===== src/rtl/vend_pkg.sv =====
// Shared coin codes, unit values, state encoding and coin valuation for the
// vending FSM family.
package vend_pkg;

  localparam logic [2:0] COIN_NONE    = 3'b000;
  localparam logic [2:0] COIN_NICKEL  = 3'b001;
  localparam logic [2:0] COIN_DIME    = 3'b010;
  localparam logic [2:0] COIN_QUARTER = 3'b101;

  localparam logic [2:0] NICKEL_VAL  = 3'd1;
  localparam logic [2:0] DIME_VAL    = 3'd2;
  localparam logic [2:0] QUARTER_VAL = 3'd5;

  typedef enum logic [1:0] {
    IDLE   = 2'b00,
    CREDIT = 2'b01,
    VEND   = 2'b10,
    CHANGE = 2'b11
  } vend_state_e;

  // Invalid codes are worth nothing, so callers treat a zero value as a reject.
  function automatic logic [2:0] coin_value(input logic [2:0] code);
    case (code)
      COIN_NICKEL:  coin_value = NICKEL_VAL;
      COIN_DIME:    coin_value = DIME_VAL;
      COIN_QUARTER: coin_value = QUARTER_VAL;
      default:      coin_value = 3'd0;
    endcase
  endfunction

endpackage


===== src/rtl/vend_fsm_param_if.sv =====
// Coin-acceptor / dispenser / coin-return bundle seen by the vending FSM.
interface vend_fsm_param_if #(parameter int CREDIT_W = 6);

  logic                coin_valid;
  logic [2:0]          coin;
  logic                cancel;
  logic                coin_reject;
  logic                vend;
  logic                chg_valid;
  logic [2:0]          chg_coin;
  logic                chg_ready;
  logic [CREDIT_W-1:0] credit;
  logic [1:0]          state;
  logic                busy;

  modport master (
    output coin_valid, coin, cancel, chg_ready,
    input  coin_reject, vend, chg_valid, chg_coin, credit, state, busy
  );

  modport slave (
    input  coin_valid, coin, cancel, chg_ready,
    output coin_reject, vend, chg_valid, chg_coin, credit, state, busy
  );

endinterface


===== src/rtl/vend_change_sel.sv =====
// Greedy change picker: largest coin whose value fits in the remaining credit.
module vend_change_sel
  import vend_pkg::*;
#(
  parameter int CREDIT_W = 6
) (
  input  logic [CREDIT_W-1:0] credit_i,
  output logic [2:0]          coin_o,
  output logic [CREDIT_W-1:0] value_o
);

  always_comb begin
    coin_o  = COIN_NONE;
    value_o = '0;
    if (credit_i >= CREDIT_W'(QUARTER_VAL)) begin
      coin_o  = COIN_QUARTER;
      value_o = CREDIT_W'(QUARTER_VAL);
    end else if (credit_i >= CREDIT_W'(DIME_VAL)) begin
      coin_o  = COIN_DIME;
      value_o = CREDIT_W'(DIME_VAL);
    end else if (credit_i >= CREDIT_W'(NICKEL_VAL)) begin
      coin_o  = COIN_NICKEL;
      value_o = CREDIT_W'(NICKEL_VAL);
    end
  end

endmodule


===== src/rtl/vend_fsm_param.sv =====
// Parametrised coin FSM: accumulates credit up to a cap, vends at PRICE and
// pays back change or cancelled credit one coin at a time over valid/ready.
module vend_fsm_param
  import vend_pkg::*;
#(
  parameter int CREDIT_W   = 6,
  parameter int PRICE      = 5,
  parameter int MAX_CREDIT = 9
) (
  input logic         clock,
  input logic         reset,
  vend_fsm_param_if.slave bus
);

  localparam logic [CREDIT_W-1:0] PriceC = CREDIT_W'(PRICE);
  localparam logic [CREDIT_W:0]   MaxC   = (CREDIT_W + 1)'(MAX_CREDIT);

  vend_state_e         state_q, state_d;
  logic [CREDIT_W-1:0] credit_q, credit_d;
  logic                reject_q, reject_d;

  logic [2:0]          coinVal;
  logic [CREDIT_W:0]   creditSum;
  logic                coinOk;
  logic [2:0]          selCode;
  logic [CREDIT_W-1:0] selValue;
  logic [CREDIT_W-1:0] afterVend;
  logic [CREDIT_W-1:0] afterChange;

  vend_change_sel #(.CREDIT_W(CREDIT_W)) uChangeSel (
    .credit_i (credit_q),
    .coin_o   (selCode),
    .value_o  (selValue)
  );

  // One extra bit on the sum so the cap comparison cannot wrap.
  assign coinVal     = coin_value(bus.coin);
  assign creditSum   = {1'b0, credit_q} + (CREDIT_W + 1)'(coinVal);
  assign coinOk      = (coinVal != 3'd0) && (creditSum <= MaxC);
  assign afterVend   = credit_q - PriceC;
  assign afterChange = credit_q - selValue;

  always_comb begin
    state_d  = state_q;
    credit_d = credit_q;
    reject_d = 1'b0;
    case (state_q)
      IDLE, CREDIT: begin
        if ((state_q == CREDIT) && bus.cancel) begin
          state_d  = CHANGE;
          reject_d = bus.coin_valid;
        end else if (bus.coin_valid) begin
          if (coinOk) begin
            credit_d = creditSum[CREDIT_W-1:0];
            state_d  = (creditSum >= {1'b0, PriceC}) ? VEND : CREDIT;
          end else begin
            reject_d = 1'b1;
          end
        end
      end
      VEND: begin
        reject_d = bus.coin_valid;
        credit_d = afterVend;
        state_d  = (afterVend != '0) ? CHANGE : IDLE;
      end
      CHANGE: begin
        reject_d = bus.coin_valid;
        if (bus.chg_ready) begin
          credit_d = afterChange;
          if (afterChange == '0) begin
            state_d = IDLE;
          end
        end
      end
      default: begin
        state_d  = IDLE;
        credit_d = '0;
      end
    endcase
  end

  always_ff @(posedge clock or negedge reset) begin
    if (!reset) begin
      state_q  <= IDLE;
      credit_q <= '0;
      reject_q <= 1'b0;
    end else begin
      state_q  <= state_d;
      credit_q <= credit_d;
      reject_q <= reject_d;
    end
  end

  assign bus.coin_reject = reject_q;
  assign bus.vend        = (state_q == VEND);
  assign bus.chg_valid   = (state_q == CHANGE);
  assign bus.chg_coin    = (state_q == CHANGE) ? selCode : COIN_NONE;
  assign bus.credit      = credit_q;
  assign bus.state       = state_q;
  assign bus.busy        = (state_q == VEND) || (state_q == CHANGE);

  creditCapA: assert property (@(posedge clock) disable iff (!reset)
    {1'b0, credit_q} <= MaxC);

endmodule


===== src/flat_wrapper.sv =====
// flat-port wrapper written by rule: the top's interface ports become plain ports
module vend_fsm_param_flat import vend_pkg::*;
#(
  parameter int CREDIT_W   = 6,
  parameter int PRICE      = 5,
  parameter int MAX_CREDIT = 9
)
  (clock, reset, bus_coin_valid, bus_coin, bus_cancel, bus_chg_ready, bus_coin_reject, bus_vend, bus_chg_valid, bus_chg_coin, bus_credit, bus_state, bus_busy);
  vend_fsm_param_if #(.CREDIT_W(CREDIT_W)) bus_i ();
  input logic clock;
  input logic reset;
  input wire logic [$bits(bus_i.coin_valid)-1:0] bus_coin_valid;
  input wire logic [$bits(bus_i.coin)-1:0] bus_coin;
  input wire logic [$bits(bus_i.cancel)-1:0] bus_cancel;
  input wire logic [$bits(bus_i.chg_ready)-1:0] bus_chg_ready;
  output wire logic [$bits(bus_i.coin_reject)-1:0] bus_coin_reject;
  output wire logic [$bits(bus_i.vend)-1:0] bus_vend;
  output wire logic [$bits(bus_i.chg_valid)-1:0] bus_chg_valid;
  output wire logic [$bits(bus_i.chg_coin)-1:0] bus_chg_coin;
  output wire logic [$bits(bus_i.credit)-1:0] bus_credit;
  output wire logic [$bits(bus_i.state)-1:0] bus_state;
  output wire logic [$bits(bus_i.busy)-1:0] bus_busy;
  assign bus_i.coin_valid = bus_coin_valid;
  assign bus_i.coin = bus_coin;
  assign bus_i.cancel = bus_cancel;
  assign bus_i.chg_ready = bus_chg_ready;
  assign bus_coin_reject = bus_i.coin_reject;
  assign bus_vend = bus_i.vend;
  assign bus_chg_valid = bus_i.chg_valid;
  assign bus_chg_coin = bus_i.chg_coin;
  assign bus_credit = bus_i.credit;
  assign bus_state = bus_i.state;
  assign bus_busy = bus_i.busy;
  vend_fsm_param #(.CREDIT_W(CREDIT_W), .PRICE(PRICE), .MAX_CREDIT(MAX_CREDIT)) u_core (.clock(clock), .reset(reset), .bus(bus_i));
endmodule

===== config.mk =====
export PLATFORM = asap7
export DESIGN_NAME = vend_fsm_param_flat
export DESIGN_NICKNAME = d
export VERILOG_FILES = /design/src/rtl/vend_pkg.sv /design/src/rtl/vend_fsm_param_if.sv /design/src/rtl/vend_change_sel.sv /design/src/rtl/vend_fsm_param.sv /design/src/flat_wrapper.sv
export SDC_FILE = /design/constraint.sdc
export NUM_CORES = 1
export LEC_CHECK = 0
export BUFFER_PORTS_ARGS = -buffer_cell BUFx4_ASAP7_75t_R
export CAP_MARGIN = 25
export CORE_MARGIN = 1
export CORE_UTILIZATION = 51
export CORNER = BC
export DETAILED_ROUTE_END_ITERATION = 12
export PLACE_DENSITY = 0.77
export SYNTH_ARGS = -nofsm -noshare
export SYNTH_HDL_FRONTEND = slang
export SYNTH_SLANG_ARGS = --single-unit

===== constraint.sdc =====
# times in ps, capacitances in fF
create_clock -name clock -period 298 [get_ports clock]
set_input_delay 59.6 -clock clock [delete_from_list [all_inputs] [get_ports clock]]
set_output_delay 59.6 -clock clock [all_outputs]
set_load 3 [all_outputs]

===== asap7_excerpts/config.mk =====
# Some lines of asap7/config.mk
# The design's config.mk overrides what is set with ?=.
export DONT_USE_CELLS          = *x1p*_ASAP7* *xp*_ASAP7*
export DONT_USE_CELLS          += SDF* ICG*
export MIN_ROUTING_LAYER       ?= M2
export MIN_CLK_ROUTING_LAYER   ?= M4
export MAX_ROUTING_LAYER       ?= M7

===== asap7_excerpts/tech.lef =====
# Some lines of asap7/lef/asap7_tech_1x_201209.lef
LAYER M1
  TYPE ROUTING ;
  DIRECTION VERTICAL ;
  PITCH 0.036 ;
  WIDTH 0.018 ;
END M1
LAYER M2
  TYPE ROUTING ;
  DIRECTION HORIZONTAL ;
  WIDTH 0.018 ;
  PITCH 0.045 0.036 ;
END M2
LAYER M3
  TYPE ROUTING ;
  DIRECTION VERTICAL ;
  PITCH 0.036 ;
  WIDTH 0.018 ;
END M3
LAYER M4
  TYPE ROUTING ;
  DIRECTION HORIZONTAL ;
  PITCH 0.048 ;
  WIDTH 0.024 ;
END M4
LAYER M5
  TYPE ROUTING ;
  DIRECTION VERTICAL ;
  PITCH 0.048 ;
  WIDTH 0.024 ;
END M5
LAYER M6
  TYPE ROUTING ;
  DIRECTION HORIZONTAL ;
  PITCH 0.064 ;
  WIDTH 0.032 ;
END M6
LAYER M7
  TYPE ROUTING ;
  DIRECTION VERTICAL ;
  PITCH 0.064 ;
  WIDTH 0.032 ;
  TYPE ROUTING ;
  DIRECTION VERTICAL ;
END M7
# Some lines of asap7/lef/asap7sc7p5t_28_R_1x_220121a.lef
SITE asap7sc7p5t
  CLASS CORE ;
  SIZE 0.054 BY 0.270 ;
END asap7sc7p5t

===== asap7_excerpts/setRC.tcl =====
# Some lines of asap7/setRC.tcl
# Resistance in kohm and capacitance in fF, per um of wire. Final timing uses extracted values instead.
set_layer_rc -layer M2 -resistance 4.62311E-02 -capacitance 1.84542E-01
set_layer_rc -layer M3 -resistance 3.63251E-02 -capacitance 1.53955E-01
set_layer_rc -layer M4 -resistance 2.03083E-02 -capacitance 1.89434E-01
set_layer_rc -layer M5 -resistance 1.93005E-02 -capacitance 1.71593E-01
set_layer_rc -layer M6 -resistance 1.18619E-02 -capacitance 1.76146E-01
set_layer_rc -layer M7 -resistance 1.25311E-02 -capacitance 1.47030E-01
set_wire_rc -signal -resistance 3.23151E-02 -capacitance 1.73323E-01
set_wire_rc -clock -resistance 5.13971E-02 -capacitance 1.44549E-01

===== asap7_excerpts/cells.lib =====
/* Parts of the Liberty data used for synthesis and timing (excerpt, values as in the source).
   Cells: for some kinds of gate, the type with the most total area after synthesis of the first
   run. Some cells of the worst setup path after layout of the first run are included. Some of that
   path's arcs have their delay table, in full. All files have the units and conditions of the
   first. Other cells, attributes and tables are omitted. */
/* asap7/lib/NLDM/asap7sc7p5t_AO_RVT_FF_nldm_211120.lib.gz */
library (asap7sc7p5t_AO_RVT_FF_nldm_211120) {
  delay_model : table_lookup;
  capacitive_load_unit (1,ff);
  leakage_power_unit : "1pW";
  time_unit : "1ps";
  voltage_unit : "1V";
  input_threshold_pct_fall : 50;
  input_threshold_pct_rise : 50;
  nom_temperature : 0;
  nom_voltage : 0.77;
  output_threshold_pct_fall : 50;
  output_threshold_pct_rise : 50;
  slew_lower_threshold_pct_fall : 10;
  slew_lower_threshold_pct_rise : 10;
  slew_upper_threshold_pct_fall : 90;
  slew_upper_threshold_pct_rise : 90;
  operating_conditions (PVT_0P77V_0C) {
    process : 1;
    temperature : 0;
    voltage : 0.77;
  }
  cell (AO21x1_ASAP7_75t_R) {
    area : 0.08748;
    leakage_power () {
      value : 82.0151;
    }
    pin (Y) {
      direction : output;
      function : "(A1 * A2) + (B)";
    }
    pin (A1) {
      direction : input;
      capacitance : 0.620008;
      rise_capacitance : 0.620008;
      fall_capacitance : 0.611597;
    }
    pin (A2) {
      direction : input;
      capacitance : 0.634173;
      rise_capacitance : 0.634173;
      fall_capacitance : 0.634001;
    }
    pin (B) {
      direction : input;
      capacitance : 0.634463;
      rise_capacitance : 0.626818;
      fall_capacitance : 0.634463;
    }
  }
}
/* asap7/lib/NLDM/asap7sc7p5t_INVBUF_RVT_FF_nldm_220122.lib.gz */
library (asap7sc7p5t_INVBUF_RVT_FF_nldm_211120) {
  lu_table_template (delay_template_7x7_x1) {
    variable_1 : input_net_transition;
    variable_2 : total_output_net_capacitance;
  }
  cell (INVx8_ASAP7_75t_R) {
    area : 0.1458;
    pin (Y) {
      direction : output;
      function : "!A";
      timing () {
        related_pin : "A";
        timing_sense : negative_unate;
        timing_type : combinational;
        cell_fall (delay_template_7x7_x1) {
          index_1 ("5, 10, 20, 40, 80, 160, 320");
          index_2 ("5.76, 11.52, 23.04, 46.08, 92.16, 184.32, 368.64");
          values ( \
            "4.8366, 6.60901, 10.0944, 17.0118, 30.8468, 58.4511, 113.725", \
            "6.00234, 8.15963, 11.6302, 18.565, 32.3696, 59.9552, 115.215", \
            "7.46872, 10.2705, 14.617, 21.7422, 35.5869, 63.1421, 118.314", \
            "9.21473, 13.0636, 18.8687, 27.6651, 41.8459, 69.6262, 124.826", \
            "11.3809, 16.4368, 24.1004, 35.7921, 53.5807, 82.2473, 137.566", \
            "13.6528, 20.3483, 30.635, 45.8845, 69.8465, 105.861, 163.251", \
            "15.2067, 24.2794, 37.967, 58.9775, 90.5901, 137.762, 209.505" \
          );
        }
      }
    }
    pin (A) {
      direction : input;
      capacitance : 5.12139;
      rise_capacitance : 5.12139;
      fall_capacitance : 5.11801;
    }
  }
}
/* asap7/lib/NLDM/asap7sc7p5t_OA_RVT_FF_nldm_211120.lib.gz */
library (asap7sc7p5t_OA_RVT_FF_nldm_211120) {
  cell (OA21x2_ASAP7_75t_R) {
    area : 0.10206;
    leakage_power () {
      value : 118.393;
    }
    pin (Y) {
      direction : output;
      function : "(A1 * B) + (A2 * B)";
    }
    pin (A1) {
      direction : input;
      capacitance : 0.618357;
      rise_capacitance : 0.61012;
      fall_capacitance : 0.618357;
    }
    pin (A2) {
      direction : input;
      capacitance : 0.64849;
      rise_capacitance : 0.64849;
      fall_capacitance : 0.648421;
    }
    pin (B) {
      direction : input;
      capacitance : 0.636321;
      rise_capacitance : 0.636321;
      fall_capacitance : 0.629252;
    }
  }
}
/* asap7/lib/NLDM/asap7sc7p5t_SIMPLE_RVT_FF_nldm_211120.lib.gz */
library (asap7sc7p5t_SIMPLE_RVT_FF_nldm_250407) {
  cell (AND3x1_ASAP7_75t_R) {
    area : 0.08748;
    cell_leakage_power : 64.4823;
    leakage_power () {
      value : 64.4823;
    }
    pin (Y) {
      direction : output;
      function : "(A * B * C)";
    }
    pin (A) {
      direction : input;
      capacitance : 0.653322;
      rise_capacitance : 0.652422;
      fall_capacitance : 0.653322;
    }
    pin (B) {
      direction : input;
      capacitance : 0.612447;
      rise_capacitance : 0.612447;
      fall_capacitance : 0.601276;
    }
    pin (C) {
      direction : input;
      capacitance : 0.645417;
      rise_capacitance : 0.645417;
      fall_capacitance : 0.633478;
    }
  }
  cell (NAND2x1_ASAP7_75t_R) {
    area : 0.08748;
    cell_leakage_power : 73.0228;
    leakage_power () {
      value : 73.0228;
    }
    pin (Y) {
      direction : output;
      function : "(!A) + (!B)";
    }
    pin (A) {
      direction : input;
      capacitance : 1.07898;
      rise_capacitance : 1.07898;
      fall_capacitance : 1.04531;
    }
    pin (B) {
      direction : input;
      capacitance : 1.08055;
      rise_capacitance : 1.07894;
      fall_capacitance : 1.08055;
    }
  }
}
/* asap7/lib/NLDM/asap7sc7p5t_SEQ_RVT_FF_nldm_220123.lib */
library (asap7sc7p5t_SEQ_RVT_FF_nldm_220123) {
  lu_table_template (delay_template_7x7) {
    variable_1 : input_net_transition;
    variable_2 : total_output_net_capacitance;
  }
  cell (DFFASRHQNx1_ASAP7_75t_R) {
    area : 0.37908;
    leakage_power () {
      value : 190.671;
    }
    pin (QN) {
      direction : output;
      function : "IQN";
      timing () {
        related_pin : "CLK";
        timing_sense : non_unate;
        timing_type : rising_edge;
        cell_rise (delay_template_7x7) {
          index_1 ("5, 10, 20, 40, 80, 160, 320");
          index_2 ("0.72, 1.44, 2.88, 5.76, 11.52, 23.04, 46.08");
          values ( \
            "36.9439, 40.4758, 46.3054, 55.9834, 72.4464, 103.23, 163.707", \
            "38.459, 42.001, 47.8334, 57.5094, 74.0094, 104.727, 165.441", \
            "41.1668, 44.7092, 50.5411, 60.2201, 76.7139, 107.432, 168.159", \
            "45.1073, 48.6359, 54.4694, 64.1477, 80.6348, 111.372, 172.001", \
            "50.24, 53.786, 59.6159, 69.2883, 85.7843, 116.456, 177.253", \
            "56.9003, 60.432, 66.263, 75.9417, 92.3965, 123.158, 183.723", \
            "64.9872, 68.507, 74.3301, 83.9773, 100.474, 131.281, 191.669" \
          );
        }
      }
    }
    pin (CLK) {
      direction : input;
      capacitance : 0.503152;
      rise_capacitance : 0.503152;
      fall_capacitance : 0.502958;
    }
    pin (D) {
      direction : input;
      capacitance : 0.623429;
      rise_capacitance : 0.623429;
      fall_capacitance : 0.620511;
    }
    pin (RESETN) {
      direction : input;
      capacitance : 0.802909;
      rise_capacitance : 0.802909;
      fall_capacitance : 0.800303;
    }
    pin (SETN) {
      direction : input;
      capacitance : 1.16446;
      rise_capacitance : 1.16211;
      fall_capacitance : 1.16446;
    }
    ff (IQN,IQNN) {
      clear : "!SETN";
      clocked_on : "CLK";
      next_state : "!D";
      preset : "!RESETN";
    }
  }
}

Word-level counts from Yosys, hierarchy flattened:

Index checks and enable logic that the tools add are counted.

* register bits: 9
* input port bits: 8
* output and inout port bits: 15
* word-level logic and storage cells: 60

* $add $sub $neg: 3
* order comparisons: 5
* equal/unequal tests: 13
* mux-type cells: 25
* reductions and logical operators: 11

Operators by type and width (number)
* 6-bit two-way mux: 4
* 2-bit two-way mux: 9
* 6-bit case mux with 3 select lines: 1
* 3-bit two-way mux: 3
* 3-bit case mux with 3 select lines: 1
* 4-bit AND reduction: 2
* 6-bit by 3-bit adder with 7-bit output: 1
* 7-bit by 3-bit >= comparator with 1-bit output (second input constant): 1
* 7-bit by 4-bit less-or-equal comparator with 1-bit output (second input constant): 1
* 6-bit by 1-bit >= comparator with 1-bit output (second input constant): 1
* 6-bit by 2-bit >= comparator with 1-bit output (second input constant): 1
* 6-bit by 3-bit >= comparator with 1-bit output (second input constant): 1
* 6-bit logical NOT: 1
* 2-bit != test (second input constant): 3
* 2-bit case mux with 3 select lines: 1
* 6-bit nonzero test: 1
* 6-bit by 3-bit subtractor with 6-bit output: 1
* 6-bit by 3-bit subtractor with 6-bit output (second input constant): 1
* 1-bit two-way mux: 5
* 2-bit == test (second input constant): 2
* 2-bit by 1-bit != test with 1-bit output (second input constant): 2
* 2-bit OR reduction: 2
* 3-bit by 1-bit == test with 1-bit output (second input constant): 1
* 3-bit by 2-bit == test with 1-bit output (second input constant): 1
* other kinds (9): 10

Depth between registers and ports, before layout:

Gate-level depths: netlist of the first run.

* word-level depth: 9
* depth in mapped cells: 12
* gate-level depth less buffers: 11

Hierarchy:

From an unflattened synthesis of the first run, not the netlist that was laid out.

* cells, all modules: 158
* area, all modules: 18.400 um^2

Modules (own cells, without submodules)
* vend_fsm_param: instances 1, cells each 143, area an instance 17.234 um^2, sequential area each 3.412 um^2
* vend_change_sel: instances 1, cells each 15, area an instance 1.166 um^2, sequential area each 0.000 um^2

Worst setup path after synthesis of the first run:

OpenSTA, ideal clock, no wires.

* kind: input-to-reg
* start: input bus_coin[1]
* end: register u_core.credit_q[4], in the netlist u_core.bus.credit[4]
* setup time: 14.7 ps
* arrival: 291.6 ps
* required time: 283.3 ps
* setup slack: -8.3 ps
* cell stages on the path: 11
* path buffers: 0
* cell sequence: INVx2 AND3x4 INVx1 FAx1 XNOR2x1 OA31x2 OR3x1 OR3x1 AOI221x1 AND4x1 OA22x2

* word-level cells in the longest chain between the ends: 7
* elaborated cells on any way between the ends: 14
* classes of those cells: add/sub (1); order compare (1); eq/ne (4); mux (5); reduce/logical (3)

RTL lines
* start, declared: RTL line flat_wrapper.sv:13 `input wire logic [$bits(bus_i.coin)-1:0] bus_coin;`
* 3-bit == test, or another cell as far along: RTL line vend_pkg.sv:23 `case (code)`
* 3-bit case mux with 3 select lines (*): RTL line vend_pkg.sv:23
* 6-bit by 3-bit adder with 7-bit output: RTL line vend_fsm_param.sv:38 `assign creditSum = {1'b0, credit_q} + (CREDIT_W + 1)'(coinVal);`
* 7-bit by 4-bit less-or-equal comparator with 1-bit output or 6-bit two-way mux (tied branches): RTL line vend_fsm_param.sv:39, vend_fsm_param.sv:53
* 1-bit logical AND or 6-bit two-way mux (tied branches): RTL line vend_fsm_param.sv:39, vend_fsm_param.sv:52
* 2-bit by 1-bit != test with 1-bit output (no source line) or 6-bit two-way mux (tied branches)
* 4-bit AND reduction (no source line) or 6-bit case mux with 3 select lines (tied branches)
* end signal, assigned: RTL line vend_fsm_param.sv:89 `credit_q <= credit_d;`
* end, declared: RTL line vend_fsm_param.sv:19 `logic [CREDIT_W-1:0] credit_q, credit_d;`

Every way passes the cells marked *; elsewhere a longest branch is shown, timed or not. The select of a mux whose other input is x is not followed.
A chain may end at the register's enable or synchronous reset.

Worst setup path in the final report of the first run:

* start: register u_core.credit_q[0], in the netlist u_core.bus.credit[0]
* end: register u_core.credit_q[4], in the netlist u_core.bus.credit[4]

* word-level cells in the longest chain between the ends: 7
* elaborated cells on any way between the ends: 18
* classes of those cells: add/sub (3); order compare (4); eq/ne (1); mux (8); reduce/logical (2)

RTL lines
* 6-bit by 1-bit >= comparator with 1-bit output: RTL line vend_change_sel.sv:21 `end else if (credit_i >= CREDIT_W'(NICKEL_VAL)) begin`
* 1-bit two-way mux: RTL line vend_change_sel.sv:21
* 2-bit two-way mux: RTL line vend_change_sel.sv:18 `end else if (credit_i >= CREDIT_W'(DIME_VAL)) begin`
* 3-bit two-way mux: RTL line vend_change_sel.sv:15 `if (credit_i >= CREDIT_W'(QUARTER_VAL)) begin`
* 6-bit by 3-bit subtractor with 6-bit output: RTL line vend_fsm_param.sv:41 `assign afterChange = credit_q - selValue;`
* 6-bit two-way mux: RTL line vend_fsm_param.sv:68 `if (bus.chg_ready) begin`
* 6-bit case mux with 3 select lines: RTL line vend_fsm_param.sv:47 `case (state_q)`

Parallel ways exist; a longest one is shown, timed or not. The select of a mux whose other input is x is not followed.

Use of the excerpt's cells after synthesis of the first run:

Cells by type
* DFFASRHQNx1: number 9, area of all instances 3.412 um^2
* AO21x1: number 16, area of all instances 1.400 um^2
* OA21x2: number 11, area of all instances 1.123 um^2
* NAND2x1: number 9, area of all instances 0.787 um^2
* AND3x1: number 7, area of all instances 0.612 um^2
* INVx8: number 1, area of all instances 0.146 um^2
* types not in the excerpt (34): number 85, area of all instances 8.967 um^2
* all cells: number 138, area of all instances 16.446 um^2

Worst setup path after layout of the first run, arc by arc:

Extracted parasitics: loads include the wires, and delays are computed at the effective capacitance, not at the whole load.

* kind: reg-to-reg
* clock arrival at the launching flip-flop: 28.6 ps

Arc by arc
* DFFASRHQNx1: pins CLK to QN, edge in and out rise to rise, wire delay to the input 0.0 ps, input slew 13.3 ps, output load 5.94 fF, cell delay 58.7 ps, arrival at the output 87.3 ps
* INVx8: pins A to Y, edge in and out rise to fall, wire delay to the input 0.5 ps, input slew 45.8 ps, output load 4.36 fF, cell delay 8.3 ps, arrival at the output 96.1 ps
* AND3x4: pins A to Y, edge in and out fall to fall, wire delay to the input 1.0 ps, input slew 12.0 ps, output load 2.84 fF, cell delay 19.3 ps, arrival at the output 116.3 ps
* INVx3: pins A to Y, edge in and out fall to rise, wire delay to the input 0.2 ps, input slew 8.8 ps, output load 2.45 fF, cell delay 6.3 ps, arrival at the output 122.8 ps
* FAx1: pins CI to CON, edge in and out rise to fall, wire delay to the input 0.2 ps, input slew 7.6 ps, output load 3.44 fF, cell delay 23.0 ps, arrival at the output 146.0 ps
* XNOR2x1: pins B to Y, edge in and out fall to fall, wire delay to the input 0.1 ps, input slew 42.8 ps, output load 0.65 fF, cell delay 21.9 ps, arrival at the output 168.0 ps
* OA31x2: pins B1 to Y, edge in and out fall to fall, wire delay to the input 0.1 ps, input slew 15.0 ps, output load 1.34 fF, cell delay 22.1 ps, arrival at the output 190.2 ps
* OR3x1: pins B to Y, edge in and out fall to fall, wire delay to the input 0.1 ps, input slew 9.3 ps, output load 2.78 fF, cell delay 26.5 ps, arrival at the output 216.8 ps
* OR3x1: pins B to Y, edge in and out fall to fall, wire delay to the input 0.2 ps, input slew 19.7 ps, output load 1.72 fF, cell delay 25.8 ps, arrival at the output 242.7 ps
* AOI221x1: pins B2 to Y, edge in and out fall to rise, wire delay to the input 0.1 ps, input slew 13.8 ps, output load 3.16 fF, cell delay 21.1 ps, arrival at the output 264.0 ps
* AND4x1: pins A to Y, edge in and out rise to rise, wire delay to the input 0.7 ps, input slew 36.6 ps, output load 1.55 fF, cell delay 29.2 ps, arrival at the output 293.8 ps
* OA22x2: pins A2 to Y, edge in and out rise to rise, wire delay to the input 0.1 ps, input slew 16.3 ps, output load 0.84 fF, cell delay 18.3 ps, arrival at the output 312.2 ps

* arrival: 312.3 ps
* required time: 312.9 ps
* setup slack: 0.6 ps

==> out/qor.yml, run 1 <==
route:
  dr_wl_m4_um: 36
  ant_nets: 0
  m2Wirelength_um: 132
  maxUsedRoutingLayer: "M5"
  drt_iter0_drc: 35
  via_count: 1508
  wl_m3_um: 192
  drt-total-wl_um: 375
  drt_pre_antenna_iters: 2
  viasPerCell: 6.82
  drc: 0
  wire_per_inst_um: 1.70
run_status:
  status: "completed"
finish:
  multi_input_area_um2: 11.2
  drive_above_1_share_pct: 46.4
  fin_cells: 221
  regArea_um2: 3.41
  stdcell_area_um2: 21.2
  nets: 191
  antennaDiodeCount: 0
  syn2layout_area_growth_pct: 28.7
  fillers: 183
grt:
  grt_remaining_overflow: 0
  grt_first_pass_wirelength_um: 600
  track_usage_pct: 7.86
  grt_max_degree: 15
  grt_pass1_vias: 1371
clock_network:
  clock_path_buffers: 2
  worstSkewPairLatency_ps: 29
  cts_resized: 0
  ctsHoldBuffers: 0
  cts_tree: "built"
  root_buffer: "BUFx2"
  htree_levels: 1
  clkTransAtPathRegs_ps: 13
  cts.sinks: 9
  cts-buffers-inserted: 3
die:
  dieArea_um2: 59.0
  die_h_um: 7.68
  std_cell_rows: 20
  die_w_um: 7.68
  initial_core_util_pct: 54.2
  coreArea_um2: 30.3
  io_pins: 23
worst_setup_path:
  crit_path_start_kind: "flop"
  worstPathArrival_ps: 312
  critPathRequiredTime_ps: 313
  worstPathMaxFanout: 5
  path_class: "flop to flop"
  endpoint_kind: "flop"
timing:
  max_freq_mhz: 3360
  skew_ps: 1.85
  relSlewSlack_pct: 76.1
  hold_viol: 0
  setup_viol: 0
  fin_crit_sh_pct: 99.8
  fin_ws_ps: 0.572
  final_max_slew_viol_count: 0
  fin_crit_ps: 297
  rsz0062_at_grt: "yes"
  whs_ps: 28.3
  worst_slew_pin_slew_ps: 76.4
synth:
  yosys_warnings: 1
  synth_top_area_share_pct: 20.7
  synth_area_per_cell_um2: 0.119
  synthArstFlopShare_pct: 100
  netlist_area_um2: 16.4
  ys_top_cells_by_area: "DFFASRHQNx1 21%, AO21x1 8.5%, OA21x2 6.8%, NAND2x1 4.8%, AOI21x1 4.3%"
  synth_cell_types: 40
  synth-seq-cells: 9
  yosysTopAreaCell: "DFFASRHQNx1"
  synthFlopType: "DFFASRHQNx1"
  ys_seq_area_share_pct: 20.7
  postSynthCellCount: 138
power_and_ir_drop:
  seqPwrFrac_pct: 18.2
  switchingPower_uw: 298
  clock_power_share_pct: 5.3
  p_comb_share_pct: 76.6
  vdd_ir_drop_max_v: 0.0148
  intPower_uw: 337
  p_sw_share_pct: 46.9
  p_leak_uw: 0.0121
  powerDensity_mw_per_mm2: 30000
placement:
  io_buffers: 22
  placedInstanceArea_um2: 20.6
  routabilityCongestion: 0.494
  place_ws_ps: -17.6
  place_hpwl_um: 310
  dp_cells: 214
run:
  cap_violations: 0
worst_hold_path:
  hp-class: "primary input to async pin"
## cell usage after synthesis (2+ instances only)
library cell  instances
INVx1                12
NAND2x1               9
AND2x2                4
OA31x2                2
BUFx3                 2
AO22x1                2
AND3x1                7
AND4x2                2
AOI21x1               6
INVx2                 3
OR3x1                 6
AND4x1                5
NOR2x1                6
AO32x1                3
OA21x2               11
OR2x2                 6
OAI21x1               3
BUFx4f                2
DFFASRHQNx1           9
BUFx2                 3
AO21x1               16
## per-layer routing
layer / vias to the layer above / track usage, %
M7: - / 0
M6: 0 / 0
M5: 0 / 2.60
M4: 16 / 1.41
M3: 108 / 16.6
M2: 816 / 17.4
M1: 568 / -
## cell usage in the layout (no fill, tap or decap), drive strengths merged
| cell | netlist | layout |
|---|---|---|
| AO32 | 4 | 4 |
| XOR2 | 1 | 1 |
| OA31 | 2 | 2 |
| INV | 17 | 17 |
| AOI221 | 1 | 1 |
| AND5 | 1 | 1 |
| OA22 | 1 | 1 |
| AND2 | 4 | 4 |
| AO221 | 2 | 2 |
| OA21 | 11 | 11 |
| DFFASRHQN | 9 | 9 |
| AO22 | 2 | 2 |
| NAND2 | 9 | 9 |
| AOI21 | 6 | 6 |
| AND3 | 8 | 8 |
| AO21 | 16 | 16 |
| NOR2 | 6 | 6 |
| TIEHI | 1 | 9 |
| OR4 | 2 | 2 |
| XNOR2 | 1 | 1 |
| AO211 | 1 | 1 |
| AND4 | 7 | 7 |
| OR3 | 6 | 6 |
| OAI22 | 1 | 1 |
| OAI21 | 3 | 3 |
| AO31 | 1 | 1 |
| BUF | 8 | 43 |
| OR2 | 6 | 6 |
| FA | 1 | 1 |
## worst paths after layout
path                                                     to  cells after the start                              from  slack, ps
setup / recovery           u_core.bus.credit[4]$_DFFE_PN0P_                     11  u_core.bus.credit[0]$_DFFE_PN0P_        0.6
hold / removal             u_core.bus.credit[0]$_DFFE_PN0P_                      1                             reset         28
setup reg to reg           u_core.bus.credit[4]$_DFFE_PN0P_                     11  u_core.bus.credit[0]$_DFFE_PN0P_        0.6
hold reg to reg            u_core.bus.credit[0]$_DFFE_PN0P_                      2  u_core.bus.credit[0]$_DFFE_PN0P_         65
max in group asynchronous  u_core.bus.credit[4]$_DFFE_PN0P_                      1                             reset        257
min in group clock         u_core.bus.coin_reject$_DFF_PN0_                      2                    bus_coin_valid         48
## final cells by class
type / count / share of cell area [%]
Inverter: 17 / 4.68
Clock buffer: 4 / 1.38
Multi-Input combinational cell: 103 / 52.8
Tap cell: 40 / 5.51
Sequential cell: 9 / 16.1
Tie cell: 9 / 1.86
Timing Repair Buffer: 39 / 17.6
## state kept, by name, indices dropped and copies added, names as in the netlist
signal and flops:
u_core.bus.coin_reject 1, u_core.bus.credit 6, u_core.bus.state 2
## power by group through the flow
stage | sequential [µW] | combinational, µW | clock [µW]
floorplan | 92.1 | 409 | 0
global placement | 115 | 471 | 0
CTS | 115 | 478 | 33.8
global route | 117 | 504 | 35.0
finish | 115 | 487 | 33.5
detailed placement | 116 | 477 | 0
## kinds of logic after synthesis
family	Yosys count	synth area share, %
other	1	0.266
xor gates and xnor gates	2	2.13
buffers and inverters	25	11.0
and+or+nand+nor	49	28.0
AOI/OAI and AO/OA	51	36.6
DFF	9	20.7
adders and majority gates	1	1.24
## worst max-delay path, stage by stage (launching register included)
cell	delay (ps)
DFFASRHQNx1	59
INVx8	8
AND3x4	19
INVx3	6
FAx1	23
XNOR2x1	22
OA31x2	22
OR3x1	27
OR3x1	26
AOI221x1	21
AND4x1	29
OA22x2	18
## through the flow
stage	utilization [%]	setup TNS (ps)	power, µW
global route	69.8	-4.22	656
finish	69.8	0	635
CTS	68.9	0	626
floorplan	-	0	501
global placement	68.0	-36.4	586
detailed placement	68.0	-78.2	593
## timing repair
action	in CTS	in global routing
endpoints found under the setup margin	0	3
setup buffers	0	3
endpoints found under the hold margin	0	0
No activity file was read; power rests on OpenSTA's default activity.
==> inputs of run 2 (changes only) <==
--- a/config.mk
+++ b/config.mk
@@ -8,10 +8,11 @@
 export BUFFER_PORTS_ARGS = -buffer_cell BUFx4_ASAP7_75t_R
 export CAP_MARGIN = 25
 export CORE_MARGIN = 1
-export CORE_UTILIZATION = 51
+export CORE_UTILIZATION = 52
 export CORNER = BC
+export CTS_BUF_LIST = BUFx2_ASAP7_75t_R
 export DETAILED_ROUTE_END_ITERATION = 12
-export PLACE_DENSITY = 0.77
+export PLACE_DENSITY = 0.78
 export SYNTH_ARGS = -nofsm -noshare
 export SYNTH_HDL_FRONTEND = slang
 export SYNTH_SLANG_ARGS = --single-unit
==> out/qor.yml, run 2 (synthesis gave the netlist of run 1 again) <==
route:
  ant_nets: 0  # unchanged
  drt-total-wl_um: 362  # -3.5%
  drt_iter0_drc: 46  # +31%
  wire_per_inst_um: 1.65  # -2.6%
  viasPerCell: 6.70  # -1.8%
  drc: 0  # unchanged
  drt_pre_antenna_iters: 4  # +2
  via_count: 1468  # -2.7%
power_and_ir_drop:
  switchingPower_uw: 296  # -0.73%
  powerDensity_mw_per_mm2: 30000  # about the same
  clock_power_share_pct: 5.2  # about the same
  p_sw_share_pct: 46.8  # -0.052 points
  p_leak_uw: 0.0120  # -0.59%
  seqPwrFrac_pct: 17.5  # -0.7 points
  p_comb_share_pct: 77.2  # +0.6 points
  intPower_uw: 336  # -0.53%
  vdd_ir_drop_max_v: 0.0133  # -10%
timing:
  fin_crit_sh_pct: 97.9  # -1.9 points
  hold_viol: 0  # unchanged
  max_freq_mhz: 3430  # +1.9%
  skew_ps: 1.69  # -0.158 ps
  fin_ws_ps: 6.22  # +5.65 ps
  setup_viol: 0  # unchanged
  relSlewSlack_pct: 75.5  # -0.58 points
  whs_ps: 29.3  # +1.05 ps
  final_max_slew_viol_count: 0  # unchanged
  fin_crit_ps: 292  # -5.65 ps
  worst_slew_pin_slew_ps: 78.3  # +1.86 ps
  final.setup.tns_ps: 0  # unchanged
die:
  initial_core_util_pct: 54.8  # +0.53 points
  die_w_um: 7.62  # -0.72%
  std_cell_rows: 20  # unchanged
  die_h_um: 7.62  # -0.72%
  coreArea_um2: 30.0  # -0.96%
  dieArea_um2: 58.1  # -1.4%
  io_pins: 23  # unchanged
worst_setup_path:
  worstPathArrival_ps: 308  # -5 ps
  critPathRequiredTime_ps: 314  # about the same
  crit_path_start_kind: "flop"
  rrSetupSlack_ps: 6  # +6 ps
  worst-r2r-cell-count: 12  # +1
  worstPathMaxFanout: 6  # +1
  cp_slowest_stage_delay_ps: 42  # -17 ps
  endpoint_kind: "flop"
  path_class: "flop to flop"
  critPathSlowestCell: "DFFASRHQNx1"
  worstPathCellList: "BUFx6f > INVx8 > AND3x4 > INVx3 > FAx1 > XOR2x1 > AND4x1 > OR3x1 > OR3x1 > AOI221x1 > AND4x1 > OA22x2"
  reg2reg_to: "u_core.bus.credit[4]$_DFFE_PN0P_"
  r2r-start: "u_core.bus.credit[0]$_DFFE_PN0P_"
placement:
  placedInstanceArea_um2: 20.6  # unchanged
  place_hpwl_um: 306  # -1.1%
  routabilityCongestion: 0.522  # +5.7%
  place_ws_ps: -15.5  # +2.19 ps
  io_buffers: 22  # unchanged
finish:
  fillers: 175  # -4.4%
  drive_above_1_share_pct: 45.8  # -0.60 points
  final_common_cell: "BUFx4"
  multi_input_area_um2: 11.2  # unchanged
  regArea_um2: 3.41  # unchanged
  largest_reg_flops: 6  # unchanged
  stdcell_area_um2: 21.1  # -0.55%
  antennaDiodeCount: 0  # unchanged
  final_cell_mix: "22 x BUFx4, 16 x AO21x1, 14 x BUFx3, 11 x OA21x2"
  final_util_pct: 70.1  # +0.29 points
  syn2layout_area_growth_pct: 28.0
  nets: 189  # -1.0%
clock_network:
  worstSkewPairLatency_ps: 28  # about the same
  clkTransAtPathRegs_ps: 12  # about the same
  clock_path_buffers: 2  # unchanged
  cts_resized: 0  # unchanged
  cts-buffers-inserted: 3  # unchanged
  cts.sinks: 9  # unchanged
  root_buffer: "BUFx2"
  cts_tree: "built"
  htree_levels: 1  # unchanged
grt:
  grt_pass1_vias: 1424  # +3.9%
  use_m3_pct: 17.7  # +1.1 points
  top_usage_layer: "M3"
  grt_max_degree: 15  # unchanged
  grtUsagem4_pct: 0.919  # -0.49 points
  grt_first_pass_wirelength_um: 621  # +3.5%
  grt_remaining_overflow: 0  # unchanged
  m2_usage_pct: 17.0  # -0.37 points
  track_usage_pct: 7.93  # +0.074 points
run:
  cap_violations: 0  # unchanged
run_status:
  status: "completed"
worst_hold_path:
  hp-class: "primary input to async pin"
run 2: area by class of cell:
cell class                 count  share of cell area (%)
clock buffer                   4                    1.39
sequential                     9                    16.2
tap                           40                    5.54
inverter                      17                    4.71
timing repair buffer          37                    17.2
multi-input combinational    103                    53.1
tie                            9                    1.87
run 2: repair_timing:
item                       in CTS  in global routing
hold buffers                    0                  0
setup endpoints to repair       0                  3
setup buffers                   0                  1
run 2: power by group through the flow:
stage	sequential [µW]	combinational, µW	clock [µW]
floorplan	92.1	409	0
global placement	115	471	0
detailed placement	116	475	0
CTS	115	476	33.2
global route	113	506	34.8
finish	111	488	33.1
run 2: worst max-delay path, delay by kind of cell, from the launching register on:
kind | cells | cell delay [ps]
AOI/OAI and AO/OA | 2 | 39
and+or+nand+nor | 5 | 118
adders and majority gates | 1 | 23
DFF | 1 | 42
buffers and inverters | 3 | 28
xor gates and xnor gates | 1 | 26
run 2: how the worst max path moves through the flow:
stage / startpoint / end
after floorplan: bus_coin[2] / u_core.bus.credit[4]$_DFFE_PN0P_
after detailed placement: bus_coin[0] / u_core.bus.credit[4]$_DFFE_PN0P_
after global routing: u_core.bus.credit[0]$_DFFE_PN0P_ / u_core.bus.credit[4]$_DFFE_PN0P_
final: u_core.bus.credit[0]$_DFFE_PN0P_ / u_core.bus.credit[4]$_DFFE_PN0P_
after CTS: u_core.bus.credit[0]$_DFFE_PN0P_ / u_core.bus.credit[4]$_DFFE_PN0P_
after global placement: bus_coin[0] / u_core.bus.credit[4]$_DFFE_PN0P_
run 2: through the flow:
stage               total power (µW)  std cells
finish                           631        219
global route                     654        219
CTS                              624        218
detailed placement               591        214
global placement                 585        214
floorplan                        501        146
run 2: layer usage:
layer	share of wire, %	wire, µm
M7	0	0
M6	0	0
M5	3.3	12
M4	9.1	33
M3	54	194
M2	34	122
==> inputs of run 3 (changes only) <==
--- a/config.mk
+++ b/config.mk
@@ -12,7 +12,7 @@
 export CORNER = BC
 export CTS_BUF_LIST = BUFx2_ASAP7_75t_R
 export DETAILED_ROUTE_END_ITERATION = 12
-export PLACE_DENSITY = 0.78
+export PLACE_DENSITY = 0.84
 export SYNTH_ARGS = -nofsm -noshare
 export SYNTH_HDL_FRONTEND = slang
 export SYNTH_SLANG_ARGS = --single-unit
==> out/qor.yml, run 3 (synthesis gave the netlist of run 1 again) <==
run_status:
  status: "completed"
placement:
  place_ws_ps: -17.9  # -2.42 ps
  dp_cells: 213  # -0.47%
  routabilityCongestion: 0.503  # -3.7%
  io_buffers: 22  # unchanged
  place_hpwl_um: 307  # +0.26%
finish:
  nets: 188  # -0.53%
  fillers: 202  # +15%
  antennaDiodeCount: 0  # unchanged
  largest_reg_flops: 6  # unchanged
  syn2layout_area_growth_pct: 27.5
  final_util_pct: 69.8  # -0.29 points
  final_common_cell: "BUFx4"
  fin_cells: 218  # -0.46%
  final_cell_mix: "22 x BUFx4, 16 x AO21x1, 13 x BUFx3, 11 x OA21x2"
  drive_above_1_share_pct: 45.5  # -0.30 points
timing:
  relSlewSlack_pct: 77.4  # +1.9 points
  final.setup.tns_ps: 0  # unchanged
  max_freq_mhz: 3440  # +0.33%
  fin_crit_ps: 291  # -0.963 ps
  skew_ps: 1.49  # -0.203 ps
  worst_slew_pin_slew_ps: 72.3  # -5.96 ps
  setup_viol: 0  # unchanged
  final_max_slew_viol_count: 0  # unchanged
  fin_crit_sh_pct: 97.6  # -0.32 points
  fin_ws_ps: 7.18  # +0.963 ps
  rsz0062_at_grt: "yes"
  hold_viol: 0  # unchanged
die:
  die_w_um: 7.62  # unchanged
  dieArea_um2: 58.1  # unchanged
  coreArea_um2: 30.0  # unchanged
  die_h_um: 7.62  # unchanged
  initial_core_util_pct: 54.8  # unchanged
  io_pins: 23  # unchanged
  std_cell_rows: 20  # unchanged
worst_setup_path:
  path_class: "flop to flop"
  reg2reg_to: "u_core.bus.credit[4]$_DFFE_PN0P_"
  r2r-start: "u_core.bus.credit[0]$_DFFE_PN0P_"
  crit_path_start: "u_core.bus.credit[0]$_DFFE_PN0P_"
  worstPathMaxFanout: 6  # unchanged
  crit_path_start_kind: "flop"
  endpoint_kind: "flop"
  rrSetupSlack_ps: 7  # about the same
  critPathRequiredTime_ps: 315  # about the same
  worst-r2r-cell-count: 12  # unchanged
  worstPathArrival_ps: 307  # about the same
route:
  drt_pre_antenna_iters: 4  # unchanged
  ant_nets: 0  # unchanged
  via_count: 1437  # -2.1%
  wire_per_inst_um: 1.65  # about the same
  drt-total-wl_um: 360  # -0.55%
  drt_iter0_drc: 43  # -6.5%
  viasPerCell: 6.59  # -1.7%
  drc: 0  # unchanged
clock_network:
  cts.sinks: 9  # unchanged
  htree_levels: 1  # unchanged
  cts_tree: "built"
  cts_resized: 0  # unchanged
  root_buffer: "BUFx2"
  clkTransAtPathRegs_ps: 13  # about the same
  cts-buffers-inserted: 3  # unchanged
  worstSkewPairLatency_ps: 29  # about the same
  clock_path_buffers: 2  # unchanged
  ctsHoldBuffers: 0  # unchanged
power_and_ir_drop:
  vdd_ir_drop_max_v: 0.0147  # +11%
  finalPower_uw: 632  # about the same
  powerDensity_mw_per_mm2: 30100  # +0.47%
  p_leak_uw: 0.0119  # -0.68%
grt:
  grt_max_degree: 14  # -1
  grt_remaining_overflow: 0  # unchanged
  grt_pass1_vias: 1392  # -2.2%
  track_usage_pct: 7.94  # +0.011 points
  grt_first_pass_wirelength_um: 601  # -3.2%
worst_hold_path:
  hp-class: "primary input to async pin"
run:
  cap_violations: 0  # unchanged
==> run 3: changes by cell type in the layout (fill, tap and decap cells not counted) <==
cell | previous run | this run
BUFx3 | 14 | 13
==> run 3: critical path: stages, from the launching register on <==
cell         delay, ps
DFFASRHQNx1         42
BUFx6f              16
INVx8                6
AND3x4              18
INVx3                6
FAx1                24
XOR2x1              26
AND4x1              18
OR3x1               27
OR3x1               26
AOI221x1            20
AND4x1              29
OA22x2              18
==> run 3: per-layer routing <==
metal	share of wire (%)	GRT usage, %	vias up	wire length, µm
M1	-	-	560	-
M2	34	16.4	760	123
M3	52	17.4	101	187
M4	9.2	1.48	16	33
M5	4.2	3.17	0	15
M6	0	0	0	0
M7	0	0	-	0
==> run 3: worst max-delay path by stage <==
stage | slack (ps) | to | cells after the start
2_1_floorplan | 0.3 | u_core.bus.credit[4]$_DFFE_PN0P_ | 11
3_3_place_gp | -11 | u_core.bus.credit[4]$_DFFE_PN0P_ | 12
3_5_place_dp | -18 | u_core.bus.credit[4]$_DFFE_PN0P_ | 12
4_1_cts | 3 | u_core.bus.credit[4]$_DFFE_PN0P_ | 11
5_1_grt | -0.9 | u_core.bus.credit[4]$_DFFE_PN0P_ | 12
6_report | 7 | u_core.bus.credit[4]$_DFFE_PN0P_ | 12
==> run 3: cell type report <==
cell class              count  area [µm²]  share of cell area [%]
multi-input cells         103        11.2                    53.3
repair buffers             36        3.53                    16.8
flip-flops and latches      9        3.41                    16.3
well taps                  40        1.17                    5.56
inverters                  17       0.991                    4.73
tie cells                   9       0.394                    1.88
clock buffers               4       0.292                    1.39
==> run 3: power by group <==
group	internal (µW)	leakage [µW]	switching, µW
sequential	71.8	0.00104	38.6
combinational	246	0.0107	242
clock	17.7	0.000174	15.9
total	335	0.0119	297
==> run 3: what timing repair did <==
item	CTS	global route
endpoints found under the setup margin	0	3
setup buffers	0	1
hold endpoints to repair	0	0
==> run 3: per-stage QoR <==
step,instance area (µm²),hold slack (ps)
after floorplan,16.9,42.7
after global routing,21.0,27.5
after global placement,20.5,64.9
after CTS,20.8,28.6
after detailed placement,20.5,65.1
final,21.0,28.7
